**src/rtl/key_filter_pkg.sv**
```systemverilog
// Shared types and timing constants for the push-button debounce filter (key_filter).
package key_filter_pkg;

  typedef enum logic [1:0] {
    IDLE    = 2'd0,
    FILTER0 = 2'd1,
    DOWN    = 2'd2,
    FILTER1 = 2'd3
  } key_state_t;

  localparam int unsigned KEY_CNT_MAX_20MS = 32'd999_999;
  localparam int unsigned KEY_LONG_MAX_1S  = 32'd49_999_999;

  // Counter width able to hold 0..max_val, never narrower than one bit.
  function automatic int unsigned cnt_width(input int unsigned max_val);
    return (max_val < 1) ? 1 : $clog2(max_val + 1);
  endfunction

endpackage

```
**src/rtl/key_filter_sync.sv**
```systemverilog
// Two-flop synchroniser for the raw key pin plus a history flop for edge detection.
module key_sync
  import key_filter_pkg::*;
#(
  parameter logic RST_VAL = 1'b1
) (
  input  logic Clk50M,
  input  logic Rst,
  input  logic key_in,
  output logic nedge,
  output logic pedge,
  output logic s1
);

  logic s0;
  logic s2;

  // NOTE: sequential state uses non-blocking assignments so every flop samples pre-edge values.
  always_ff @(posedge Clk50M) begin
    if (Rst) begin
      s0 <= RST_VAL;
      s1 <= RST_VAL;
      s2 <= RST_VAL;
    end else begin
      s0 <= key_in;
      s1 <= s0;
      s2 <= s1;
    end
  end

  assign nedge = s2 & ~s1;
  assign pedge = ~s2 & s1;

endmodule

```
**src/rtl/key_filter.sv**
```systemverilog
// Debounce filter with press/release event pulse; optional long-press pulse when
// KEY_FILTER_LONG_PRESS_EN is defined.
module key_filter
  import key_filter_pkg::*;
#(
  parameter int unsigned CNT_MAX  = KEY_CNT_MAX_20MS,
  parameter int unsigned LONG_MAX = KEY_LONG_MAX_1S
) (
  input  logic Clk50M,
  input  logic Rst,
  input  logic key_in,
  output logic key_flag,
  output logic key_state
`ifdef KEY_FILTER_LONG_PRESS_EN
  ,
  output logic key_long
`endif
);

  localparam int unsigned CNT_W = cnt_width(CNT_MAX);
  localparam logic [CNT_W-1:0] CNT_LAST = CNT_W'(CNT_MAX);

  logic nedge;
  logic pedge;
  logic key_lvl;

  key_sync #(
    .RST_VAL(1'b1)
  ) u_sync (
    .Clk50M(Clk50M),
    .Rst   (Rst),
    .key_in(key_in),
    .nedge (nedge),
    .pedge (pedge),
    .s1    (key_lvl)
  );

  key_state_t       state;
  logic [CNT_W-1:0] cnt;
  logic             press_acc;
  logic             release_acc;

  // An opposite edge on the final window cycle aborts the event.
  assign press_acc   = (state == FILTER0) && !pedge && (cnt == CNT_LAST);
  assign release_acc = (state == FILTER1) && !nedge && (cnt == CNT_LAST);

  always_ff @(posedge Clk50M) begin
    if (Rst) begin
      state     <= IDLE;
      cnt       <= '0;
      key_flag  <= 1'b0;
      key_state <= 1'b1;
    end else begin
      key_flag <= 1'b0;
      case (state)
        IDLE: begin
          if (nedge) begin
            state <= FILTER0;
            cnt   <= '0;
          end
        end
        FILTER0: begin
          if (pedge) begin
            state <= IDLE;
            cnt   <= '0;
          end else if (press_acc) begin
            state     <= DOWN;
            cnt       <= '0;
            key_flag  <= 1'b1;
            key_state <= key_lvl;
          end else begin
            cnt <= cnt + CNT_W'(1);
          end
        end
        DOWN: begin
          if (pedge) begin
            state <= FILTER1;
            cnt   <= '0;
          end
        end
        FILTER1: begin
          if (nedge) begin
            state <= DOWN;
            cnt   <= '0;
          end else if (release_acc) begin
            state     <= IDLE;
            cnt       <= '0;
            key_flag  <= 1'b1;
            key_state <= key_lvl;
          end else begin
            cnt <= cnt + CNT_W'(1);
          end
        end
        default: begin
          state <= IDLE;
          cnt   <= '0;
        end
      endcase
    end
  end

`ifdef KEY_FILTER_LONG_PRESS_EN
  localparam int unsigned LCNT_W = cnt_width(LONG_MAX);
  localparam logic [LCNT_W-1:0] LCNT_LAST = LCNT_W'(LONG_MAX);

  logic [LCNT_W-1:0] lcnt;
  logic              long_done;

  // lcnt holds through a release bounce, so one press yields at most one key_long.
  always_ff @(posedge Clk50M) begin
    if (Rst) begin
      lcnt      <= '0;
      long_done <= 1'b0;
      key_long  <= 1'b0;
    end else begin
      key_long <= 1'b0;
      if (press_acc || release_acc) begin
        lcnt      <= '0;
        long_done <= 1'b0;
      end else if (state == DOWN) begin
        if (lcnt != LCNT_LAST) begin
          lcnt <= lcnt + LCNT_W'(1);
        end else if (!long_done) begin
          key_long  <= 1'b1;
          long_done <= 1'b1;
        end
      end
    end
  end
`endif

endmodule

```
**config.mk**
```make
export PLATFORM = asap7
export DESIGN_NAME = key_filter
export DESIGN_NICKNAME = d
export VERILOG_FILES = /design/src/rtl/key_filter_pkg.sv /design/src/rtl/key_filter_sync.sv /design/src/rtl/key_filter.sv
export SDC_FILE = /design/constraint.sdc
export NUM_CORES = 1
export LEC_CHECK = 0
export BUFFER_PORTS_ARGS = -buffer_cell BUFx2_ASAP7_75t_R
export CORE_MARGIN = 1
export CORE_UTILIZATION = 61
export CORNER = TC
export CTS_CLUSTER_DIAMETER = 10
export CTS_CLUSTER_SIZE = 16
export DETAILED_ROUTE_END_ITERATION = 8
export PLACE_DENSITY_LB_ADDON = 0.3
export SLEW_MARGIN = 20
export SYNTH_ARGS = -nofsm -noshare
export SYNTH_HDL_FRONTEND = slang
export SYNTH_SLANG_ARGS = --single-unit
```
**constraint.sdc**
```tcl
# times in ps, capacitances in fF
create_clock -name Clk50M -period 655 [get_ports Clk50M]
set_input_delay 32.75 -clock Clk50M [delete_from_list [all_inputs] [get_ports Clk50M]]
set_output_delay 32.75 -clock Clk50M [all_outputs]
set_load 1 [all_outputs]
```
==> impl_metrics.ini, run 1 <==
[outcome]
status = completed

[worst_setup_path]
endpoint = cnt[16]
crit_start = state[0]
crit_fanout = 9
reg2reg_to = cnt[16]
end_kind = flop
r2r_cells = 5
critPathKind = flop to flop
rr_startpoint = state[0]
arrival_ps = 390
crit_path_start_kind = flop
rrSetupSlack_ps = 310
required_ps = 700

[synthesis]
synth_largest_area_cell = DFFHQNx1
synth.area.top_cells = DFFHQNx1 (43%), AND3x1 (5.7%), OAI21x1 (5.7%)
ys_seq_area_share_pct = 42.82
ys.warnings.count = 1
synthFlopType = DFFHQNx1
synth_cells = 134
synth-seq-cells = 27
synth_cell_types = 26
syn-num-nets = 137
avgSynthCellArea_sq_um = 0.1372
syn_area_sq_um = 18.39
async_reset_ff_share_pct = 0
yosysTopAreaCellShare_pct = 42.82
yosys.cell_count.top_type = DFFHQNx1
synth_commonest_cells = DFFHQNx1 (27), AND3x1 (12), INVx1 (10)

[floorplanning]
start_util_pct = 62.42
io_pins = 5
fp-row-count = 20
coreArea_sq_um = 29.45
die_area_sq_um = 56.09
die_y_um = 7.489
die_w_um = 7.489

[clock_tree]
cts.reportedPaths.clkPinSlew_ps = 45
cts_tree = done
ctsRootBufferMaster = BUFx2
cts_max_level = 1
cts_setup_buffers = 0
clock_sinks = 27
cts-buffers-inserted = 3
clkLatencyLatePin_ps = 51
clock_tree.buffer_depth = 2
postCtsHoldBufs = 2
cts_resized = 0

[timing]
grt_setup_unrepaired = false
timing.fmax_mhz = 2898
hold_ws_ps = 8.841
fin_crit_sh_pct = 52.69
skew_ps = 5.321
setup_viol = 0
slew_headroom_pct = 76.96
finalHoldViolations = 0
fin_setup_tns_ps = 0
period_minus_slack_ps = 345.1
drv_slew = 0
tightestPinTransition_ps = 73.71

[drt]
post_drt_wl_per_cell_um = 1.441
antenna_left = 0
via_count = 1147
avgViaCountPerCell = 6.480
routed_wl_um = 255
drc = 0
dr.pass1.iters = 2
drtIter0Drc = 56

[placed_design]
hpwl_um = 190
gp_congestion = 0.5336
numPlacedInstances = 171
io_buffer_count = 4
place_area_sq_um = 19.10

[power_and_ir_drop]
power.leakage_nw = 16.88
powerDensity_nw_per_um2 = 3794
ir_drop_v = 0.002123

[global_route]
grt_use_total_pct = 6.013
grt_max_degree = 21
grt_pass1_wl_um = 463
grt_overflow = 0
grt_pass1_vias = 1108

[final_layout]
syn_to_final_growth_pct = 6.267
antennaDiodeCount = 0
design_area_sq_um = 19.54
final_cell_count_no_fill = 177
drive_gt1_share_pct = 27.01
num-nets-final = 141

[job]
drv_cap = 0

[worst_hold_path]
worstHoldPathType = input pin to flop
## kinds of logic (layout without fill, tap and decap cells)
logic type	count (synthesis)	after routing	share of synthesized area, %
AO/OA/AOI/OAI	21	21	12.85
XOR/XNOR	7	7	6.186
buffers and inverters	17	20	6.423
flip-flops	27	27	42.82
AND/OR/NAND/NOR	62	62	31.72
## flip-flops by register name (all words and copies together) (netlist names)
name	count
state	2
u_sync.s1	1
u_sync.s0	1
key_state	1
key_flag	1
cnt	20
u_sync.s2	1
## cells in the final DEF (no fill, tap or decap)
cell type,Yosys,routed
AOI211x1,1,1
OR4x1,9,9
AND2x4,1,1
AND3x1,12,12
OA211x2,4,4
XOR2x2,6,6
NAND2x1,7,7
OR2x2,4,4
AND3x2,2,2
AOI21x1,1,1
BUFx2,3,10
AO21x1,4,4
NOR3x1,1,1
OAI21x1,9,9
AND5x1,1,1
NOR2x1,4,4
AND4x1,2,2
OR5x1,2,2
XNOR2x1,1,1
AND2x2,8,8
DFFHQNx1,27,27
OA21x2,2,2
INVx1,10,10
OR3x1,9,9
## how the worst min path moves through the flow
stage | startpoint | to | slack [ps] | cells after the start
floorplan | Rst | state[0] | 30 | 1
global placement | u_sync.s0 | u_sync.s1 | 46 | 1
detailed placement | u_sync.s0 | u_sync.s1 | 46 | 1
CTS | Rst | state[0] | 8 | 3
global route | Rst | state[0] | 9 | 3
finish | Rst | state[0] | 9 | 3
## power breakdown
group | internal [mW] | switching, mW | total, mW
registers | 0.0489 | 0.000700 | 0.0496
logic | 0.00192 | 0.00239 | 0.00432
clock network | 0.00627 | 0.0139 | 0.0202
total | 0.0571 | 0.0170 | 0.0741
## cell type report
cell class                      instances  area [sq um]
Fill cell                             169         9.914
Sequential cell                        27         7.873
Inverter                               10        0.4374
Multi-Input combinational cell         90         9.331
Tap cell                               40         1.166
Clock buffer                            4        0.2916
Timing Repair Buffer                    6        0.4374
## critical path: stages, from the launching register on
cell	delay [ps]
DFFHQNx1	83
OA211x2	56
OR5x1	73
OR3x1	61
XOR2x2	46
AND2x4	18
## through the flow
step / setup WS, ps / total power [mW] / util, %
floorplan: 344.4 / 0.05589 / -
global placement: 319.5 / 0.05591 / 64.85
detailed placement: 315.2 / 0.05598 / 64.85
CTS: 312.8 / 0.07451 / 66.34
global route: 301.7 / 0.07609 / 66.34
finish: 309.9 / 0.07412 / 66.34
## per-layer routing
layer,GRT usage [%],wire (um),vias to the layer above
M7,0,0,-
M6,0,0,0
M5,1.111,2,0
M4,1.668,19,6
M3,12.21,129,52
M2,14.17,103,620
M1,-,-,469
No activity file was read; power rests on OpenSTA's default activity.
==> inputs of run 2 (changes only) <==
--- a/config.mk
+++ b/config.mk
@@ -5,9 +5,10 @@
 export SDC_FILE = /design/constraint.sdc
 export NUM_CORES = 1
 export LEC_CHECK = 0
+export ABC_AREA = 1
 export BUFFER_PORTS_ARGS = -buffer_cell BUFx2_ASAP7_75t_R
 export CORE_MARGIN = 1
-export CORE_UTILIZATION = 61
+export CORE_UTILIZATION = 55
 export CORNER = TC
 export CTS_CLUSTER_DIAMETER = 10
 export CTS_CLUSTER_SIZE = 16
==> constraint.sdc (replaced) <==
# times in ps, capacitances in fF
create_clock -name Clk50M -period 290 [get_ports Clk50M]
set_input_delay 14.5 -clock Clk50M [delete_from_list [all_inputs] [get_ports Clk50M]]
set_output_delay 14.5 -clock Clk50M [all_outputs]
set_load 1 [all_outputs]
==> run 2 against run 1 <==
Compared with the run above: clock skew fell by 0.59 ps; sequential cell count did not move; clock power rose by 130%; worst hold slack improved by 8.1 ps; combinational power rose to 5.6 times the previous value; routed wire length rose by 20%; final cell count rose by 34%; setup slack got worse by 300 ps; register-to-register slack got worse by 300 ps; sequential power rose by 130%; highest routed layer unchanged; utilization fell by 2.7 points; global-route usage fell by 0.084 points.
==> impl_metrics.ini, run 2 <==
[outcome]
status = completed

[global_route]
grt_use_total_pct = 5.928
grt_pass1_vias = 1309
grt_overflow = 0
grt_pass1_wl_um = 531
grt_max_degree = 15

[power_and_ir_drop]
power.leakage_nw = 21.92
powerDensity_nw_per_um2 = 7295
ir_drop_v = 0.002487

[synthesis]
synth-seq-cells = 27
avgSynthCellArea_sq_um = 0.1291
synth_commonest_cells = DFFHQNx1 (27), INVx1 (24), NAND2x1 (23), NOR2x1 (23), AND3x4 (8)
yosys.cell_count.top_type = DFFHQNx1
ys.warnings.count = 1
synth_cell_types = 31
yosysTopAreaCellShare_pct = 34.66
syn-num-nets = 179
async_reset_ff_share_pct = 0
syn_area_sq_um = 22.72
synth_largest_area_cell = DFFHQNx1
synth_cells = 176
synthFlopType = DFFHQNx1
ys_seq_area_share_pct = 34.66
synth.area.top_cells = DFFHQNx1 (35%), NAND2x1 (8.9%), NOR2x1 (8.9%)

[worst_setup_path]
crit_path_start_kind = flop
crit_fanout = 5
crit_family = simple AND/OR/NAND/NOR gates
critPathKind = flop to flop
crit_top_cell = NOR2x1
required_ps = 330
r2r_cells = 9
arrival_ps = 319
slowest_stage = DFFHQNx2
end_kind = flop
reg2reg_to = cnt[19]
rr_startpoint = u_sync.s1
cp_num_buf_inv = 1
cp_cell_sequence = INVx2 -> OAI21x1 -> AOI21x1 -> NOR2x2 -> NAND2x2 -> NOR2x1 -> NAND2x1 -> NOR2x1 -> NOR2x1
rrSetupSlack_ps = 11
critPathMaxStageDelay_ps = 82

[timing]
finalHoldViolations = 0
tightestPinTransition_ps = 57.83
timing.fmax_mhz = 3581
slew_headroom_pct = 81.93
skew_ps = 4.729
drv_slew = 0
grt_setup_unrepaired = false
hold_ws_ps = 16.91
setup_slack_ps = 10.78
fin_crit_sh_pct = 96.28
setup_viol = 0
period_minus_slack_ps = 279.2

[drt]
routed_wl_um = 306
via_count = 1374
antenna_left = 0
drtIter0Drc = 27
drc = 0
dr.pass1.iters = 3
post_drt_wl_per_cell_um = 1.291
avgViaCountPerCell = 5.797

[worst_hold_path]
holdPathStages = 5
worstHoldPathType = input pin to flop
min_to = key_state
hp-start = Rst

[clock_tree]
cts_tree = done
clock_sinks = 27
cts-buffers-inserted = 3
cts_setup_buffers = 0
cts.reportedPaths.clkPinSlew_ps = 43
cts_max_level = 1
clkLatencyLatePin_ps = 51
clock_tree.buffer_depth = 2
ctsRootBufferMaster = BUFx2

[floorplanning]
start_util_pct = 57.41
coreArea_sq_um = 39.57
die_y_um = 8.426
die_w_um = 8.426
fp-row-count = 23
die_area_sq_um = 71.00
io_pins = 5

[placed_design]
hpwl_um = 240.8
place_area_sq_um = 24.45
gp_congestion = 0.4977
io_buffer_count = 4
place_ws_ps = 14.06

[final_layout]
syn_to_final_growth_pct = 10.91
largest-register = cnt
utilization_pct = 63.67
design_area_sq_um = 25.19
layout_commonest_cell = DFFHQNx1
drive_gt1_share_pct = 27.23
largest_reg_flops = 20
antennaDiodeCount = 0
num-nets-final = 195
reg.largest.list = cnt (20), state (2)
layout_common_cells = DFFHQNx1 (26), INVx1 (24), NOR2x1 (23), NAND2x1 (23), BUFx2 (14)

[job]
drv_cap = 0
==> run 2: cell types whose count changed in the layout (fill, tap and decap cells not counted), moves of 4 or more <==
cell,delta
NOR2x1,+19
NAND2x1,+16
INVx1,+14
AND3x4,+8
NAND3x1,+7
OR4x1,-7
AOI21x1,+6
OR3x1,-6
AND3x1,-5
BUFx2,+4
==> run 2: how the worst max path moves through the flow <==
stage,slack (ps),endpoint,cells past startpoint,startpoint
after floorplan,-6,cnt[5],7,u_sync.s1
after global placement,20,cnt[19],9,state[1]
after detailed placement,14,cnt[19],9,u_sync.s1
after CTS,12,cnt[19],9,u_sync.s1
after global routing,0.4,cnt[19],9,u_sync.s1
final,11,cnt[19],9,u_sync.s1
==> run 2: cell families (layout without fill, tap and decap cells) <==
group / count (synthesis) / after routing / share of synthesized area (%)
and+or+nand+nor: 91 / 91 / 43.77
DFF: 27 / 27 / 34.66
xor gates and xnor gates: 5 / 5 / 3.594
AOI/OAI and AO/OA: 23 / 23 / 11.23
buffers and inverters: 30 / 45 / 6.739
==> run 2: report_power, final <==
part / switching [mW] / total [mW] / internal (mW)
combinational: 0.0150 / 0.0244 / 0.00936
sequential: 0.00238 / 0.114 / 0.112
clock: 0.0313 / 0.0455 / 0.0142
==> run 2: layout make-up <==
cell class                      count  area, sq um
Multi-Input combinational cell    119        13.31
Fill cell                         211        14.38
Sequential cell                    27        7.888
Inverter                           28        1.312
Clock buffer                        4       0.2916
Tap cell                           46        1.341
Timing Repair Buffer               13        1.050
==> run 2: routing by layer <==
layer  vias up  global-route usage (%)  wire length (um)
M7           -                       0                 0
M6           0                       0                 0
M5           0                   1.827                 5
M4           7                   1.200                15
M3          35                   12.46               155
M2         747                   13.26               129
M1         585                       -                 -
==> run 2: through the flow <==
step	TNS, ps	power [mW]	std cells
2_1_floorplan	-40.62	0.1381	176
3_3_place_gp	0	0.1415	227
3_5_place_dp	0	0.1420	227
4_1_cts	0	0.1855	236
5_1_grt	0	0.1889	237
6_report	0	0.1838	237
==> run 2: worst reg2reg max path, stage by stage (launching register included) <==
cell and delay (ps):
DFFHQNx2 82, INVx2 19, OAI21x1 13, AOI21x1 33, NOR2x2 32, NAND2x2 25, NOR2x1 17, NAND2x1 19
NOR2x1 15, NOR2x1 13
==> run 2: repair_timing <==
action,CTS,global route
hold buffers,5,1
endpoints found under the hold margin,7,1
gates resized for setup,0,1
endpoints found under the setup margin,0,1
==> inputs of run 3 (changes only) <==
--- a/config.mk
+++ b/config.mk
@@ -7,6 +7,7 @@
 export LEC_CHECK = 0
 export ABC_AREA = 1
 export BUFFER_PORTS_ARGS = -buffer_cell BUFx2_ASAP7_75t_R
+export CORE_ASPECT_RATIO = 0.7
 export CORE_MARGIN = 1
 export CORE_UTILIZATION = 55
 export CORNER = TC
==> run 3 against run 2 <==
Compared with the run above: critical path depth fell by 1; worst hold slack lost 1.4 ps; largest power group unchanged; final cell count fell by 3.0%; non-clock buffer count up 1; maximum frequency grew 0.15%; largest cell class unchanged; clock skew grew 0.32 ps; highest routed layer unchanged.
==> impl_metrics.ini, run 3 (same netlist as run 2, synthesis figures left out) <==
[placed_design]
hpwl_um = 258.8
io_buffer_count = 4
place_ws_ps = 14.04
numPlacedInstances = 220
gp_congestion = 0.5662

[worst_setup_path]
critPathMaxStageDelay_ps = 83
cp_cell_sequence = INVx2 -> AO21x1 -> AOI21x1 -> OAI21x1 -> AOI21x1 -> BUFx3 -> INVx2 -> NOR3x1
cp_num_buf_inv = 3
reg2reg_to = cnt[12]
crit_path_start_kind = flop
end_kind = flop
crit_family = compound AO/OA/AOI/OAI gates
slowest_stage = DFFHQNx1
r2r_cells = 8
arrival_ps = 318
critPathKind = flop to flop
crit_fanout = 9
rrSetupSlack_ps = 11
required_ps = 329
rr_startpoint = u_sync.s1

[drt]
antenna_left = 0
routed_wl_um = 319
dr.pass1.iters = 3
route.m4.wl_um = 33
via_count = 1375
drc = 0
drtIter0Drc = 14
post_drt_wl_per_cell_um = 1.387
wl_m3_um = 148
wl_m2_um = 135
avgViaCountPerCell = 5.978

[final_layout]
layout_common_cells = DFFHQNx1 (27), INVx1 (24), NOR2x1 (23), NAND2x1 (23), BUFx2 (13)
syn_to_final_growth_pct = 10.52
largest_reg_flops = 20
largest-register = cnt
num-nets-final = 196
antennaDiodeCount = 0
drive_gt1_share_pct = 27.08
final_cell_count_no_fill = 230
layout_commonest_cell = DFFHQNx1
reg.largest.list = cnt (20), state (2)

[floorplanning]
die_w_um = 9.681
die_y_um = 7.377
start_util_pct = 58.16
die_area_sq_um = 71.42
io_pins = 5
fp-row-count = 19
coreArea_sq_um = 39.06

[power_and_ir_drop]
p_clk_share_pct = 29.9
power.leakage_nw = 22.22
swShare_pct = 25.87
powerDensity_nw_per_um2 = 7822
pwr-share-comb_pct = 12.1
power.switching_mw = 0.05082
p_int_mw = 0.1456
ir_drop_v = 0.002728
sequentialPowerShare_pct = 58.0

[timing]
drv_slew = 0
timing.fmax_mhz = 3587
skew_ps = 5.051
setup_slack_ps = 11.19
finalHoldViolations = 0
fin_crit_sh_pct = 96.14
period_minus_slack_ps = 278.8
setup_viol = 0
slew_headroom_pct = 81.05
grt_setup_unrepaired = false
tightestPinTransition_ps = 60.63

[worst_hold_path]
worstHoldPathType = input pin to flop
holdPathStages = 5
hp-start = Rst
min_to = key_state

[global_route]
grt_overflow = 0
grt_use_total_pct = 6.454
grt_max_degree = 16
grt_pass1_wl_um = 577
grt_pass1_vias = 1361

[job]
drv_cap = 0

[outcome]
status = completed

[clock_tree]
clock_tree.buffer_depth = 2
cts-buffers-inserted = 3
clock_sinks = 27
cts_max_level = 1
cts_tree = done
cts.reportedPaths.clkPinSlew_ps = 45
ctsRootBufferMaster = BUFx2
cts_setup_buffers = 0
clkLatencyLatePin_ps = 52
## run 3: power by group through the flow
stage	sequential [mW]	clock (mW)	combinational [mW]
2_1_floorplan	0.119	0	0.0194
3_3_place_gp	0.119	0	0.0220
3_5_place_dp	0.119	0	0.0224
4_1_cts	0.114	0.0594	0.0239
5_1_grt	0.114	0.0625	0.0250
6_report	0.114	0.0586	0.0238
## run 3: metal layers
metal | vias up | global-route usage [%] | part of all wire, %
M7 | - | 0 | 0
M4 | 3 | 2.066 | 10
M5 | 0 | 0.8946 | 0.63
M2 | 716 | 15.46 | 42
M3 | 69 | 12.86 | 46
M1 | 587 | - | -
M6 | 0 | 0 | 0
## run 3: timing repair
item,4_1_cts,5_1_grt
hold endpoints to repair,7,0
endpoints found under the setup margin,0,0
resized for setup,0,0
hold buffers,6,0
## run 3: worst register-to-register path, delay by kind of cell (launching register included)
kind,cells,stage delay [ps]
buffers and inverters,3,71
AND/OR/NAND/NOR,1,13
flip-flops,1,83
AO/OA/AOI/OAI,4,100
## run 3: cell type report
| cell class | count | area, sq um |
|---|---|---|
| clock buffers | 4 | 0.4228 |
| fillers | 204 | 13.95 |
| inverters | 28 | 1.312 |
| multi-input cells | 119 | 13.31 |
| flip-flops and latches | 27 | 7.873 |
| well taps | 38 | 1.108 |
| repair buffers | 14 | 1.079 |
## run 3: worst max path at each step
stage | from | end | slack [ps] | depth (start not counted)
after floorplan | u_sync.s1 | cnt[5] | -6 | 7
after global placement | state[1] | cnt[19] | 19 | 9
after detailed placement | u_sync.s1 | cnt[19] | 14 | 9
after CTS | u_sync.s1 | cnt[19] | 14 | 9
after global routing | u_sync.s1 | cnt[19] | 0.5 | 9
final | u_sync.s1 | cnt[12] | 11 | 8
## run 3: through the flow
step | hold slack, ps | TNS (ps) | util [%] | total power, mW | cell area, sq um
5_1_grt | 16.10 | 0 | 64.28 | 0.2016 | 25.11
3_3_place_gp | 40.78 | 0 | 62.08 | 0.1410 | 24.25
3_5_place_dp | 40.99 | 0 | 62.08 | 0.1415 | 24.25
6_report | 15.50 | 0 | 64.28 | 0.1964 | 25.11
2_1_floorplan | 24.62 | -40.62 | - | 0.1381 | 22.72
4_1_cts | 15.19 | 0 | 64.28 | 0.1972 | 25.11
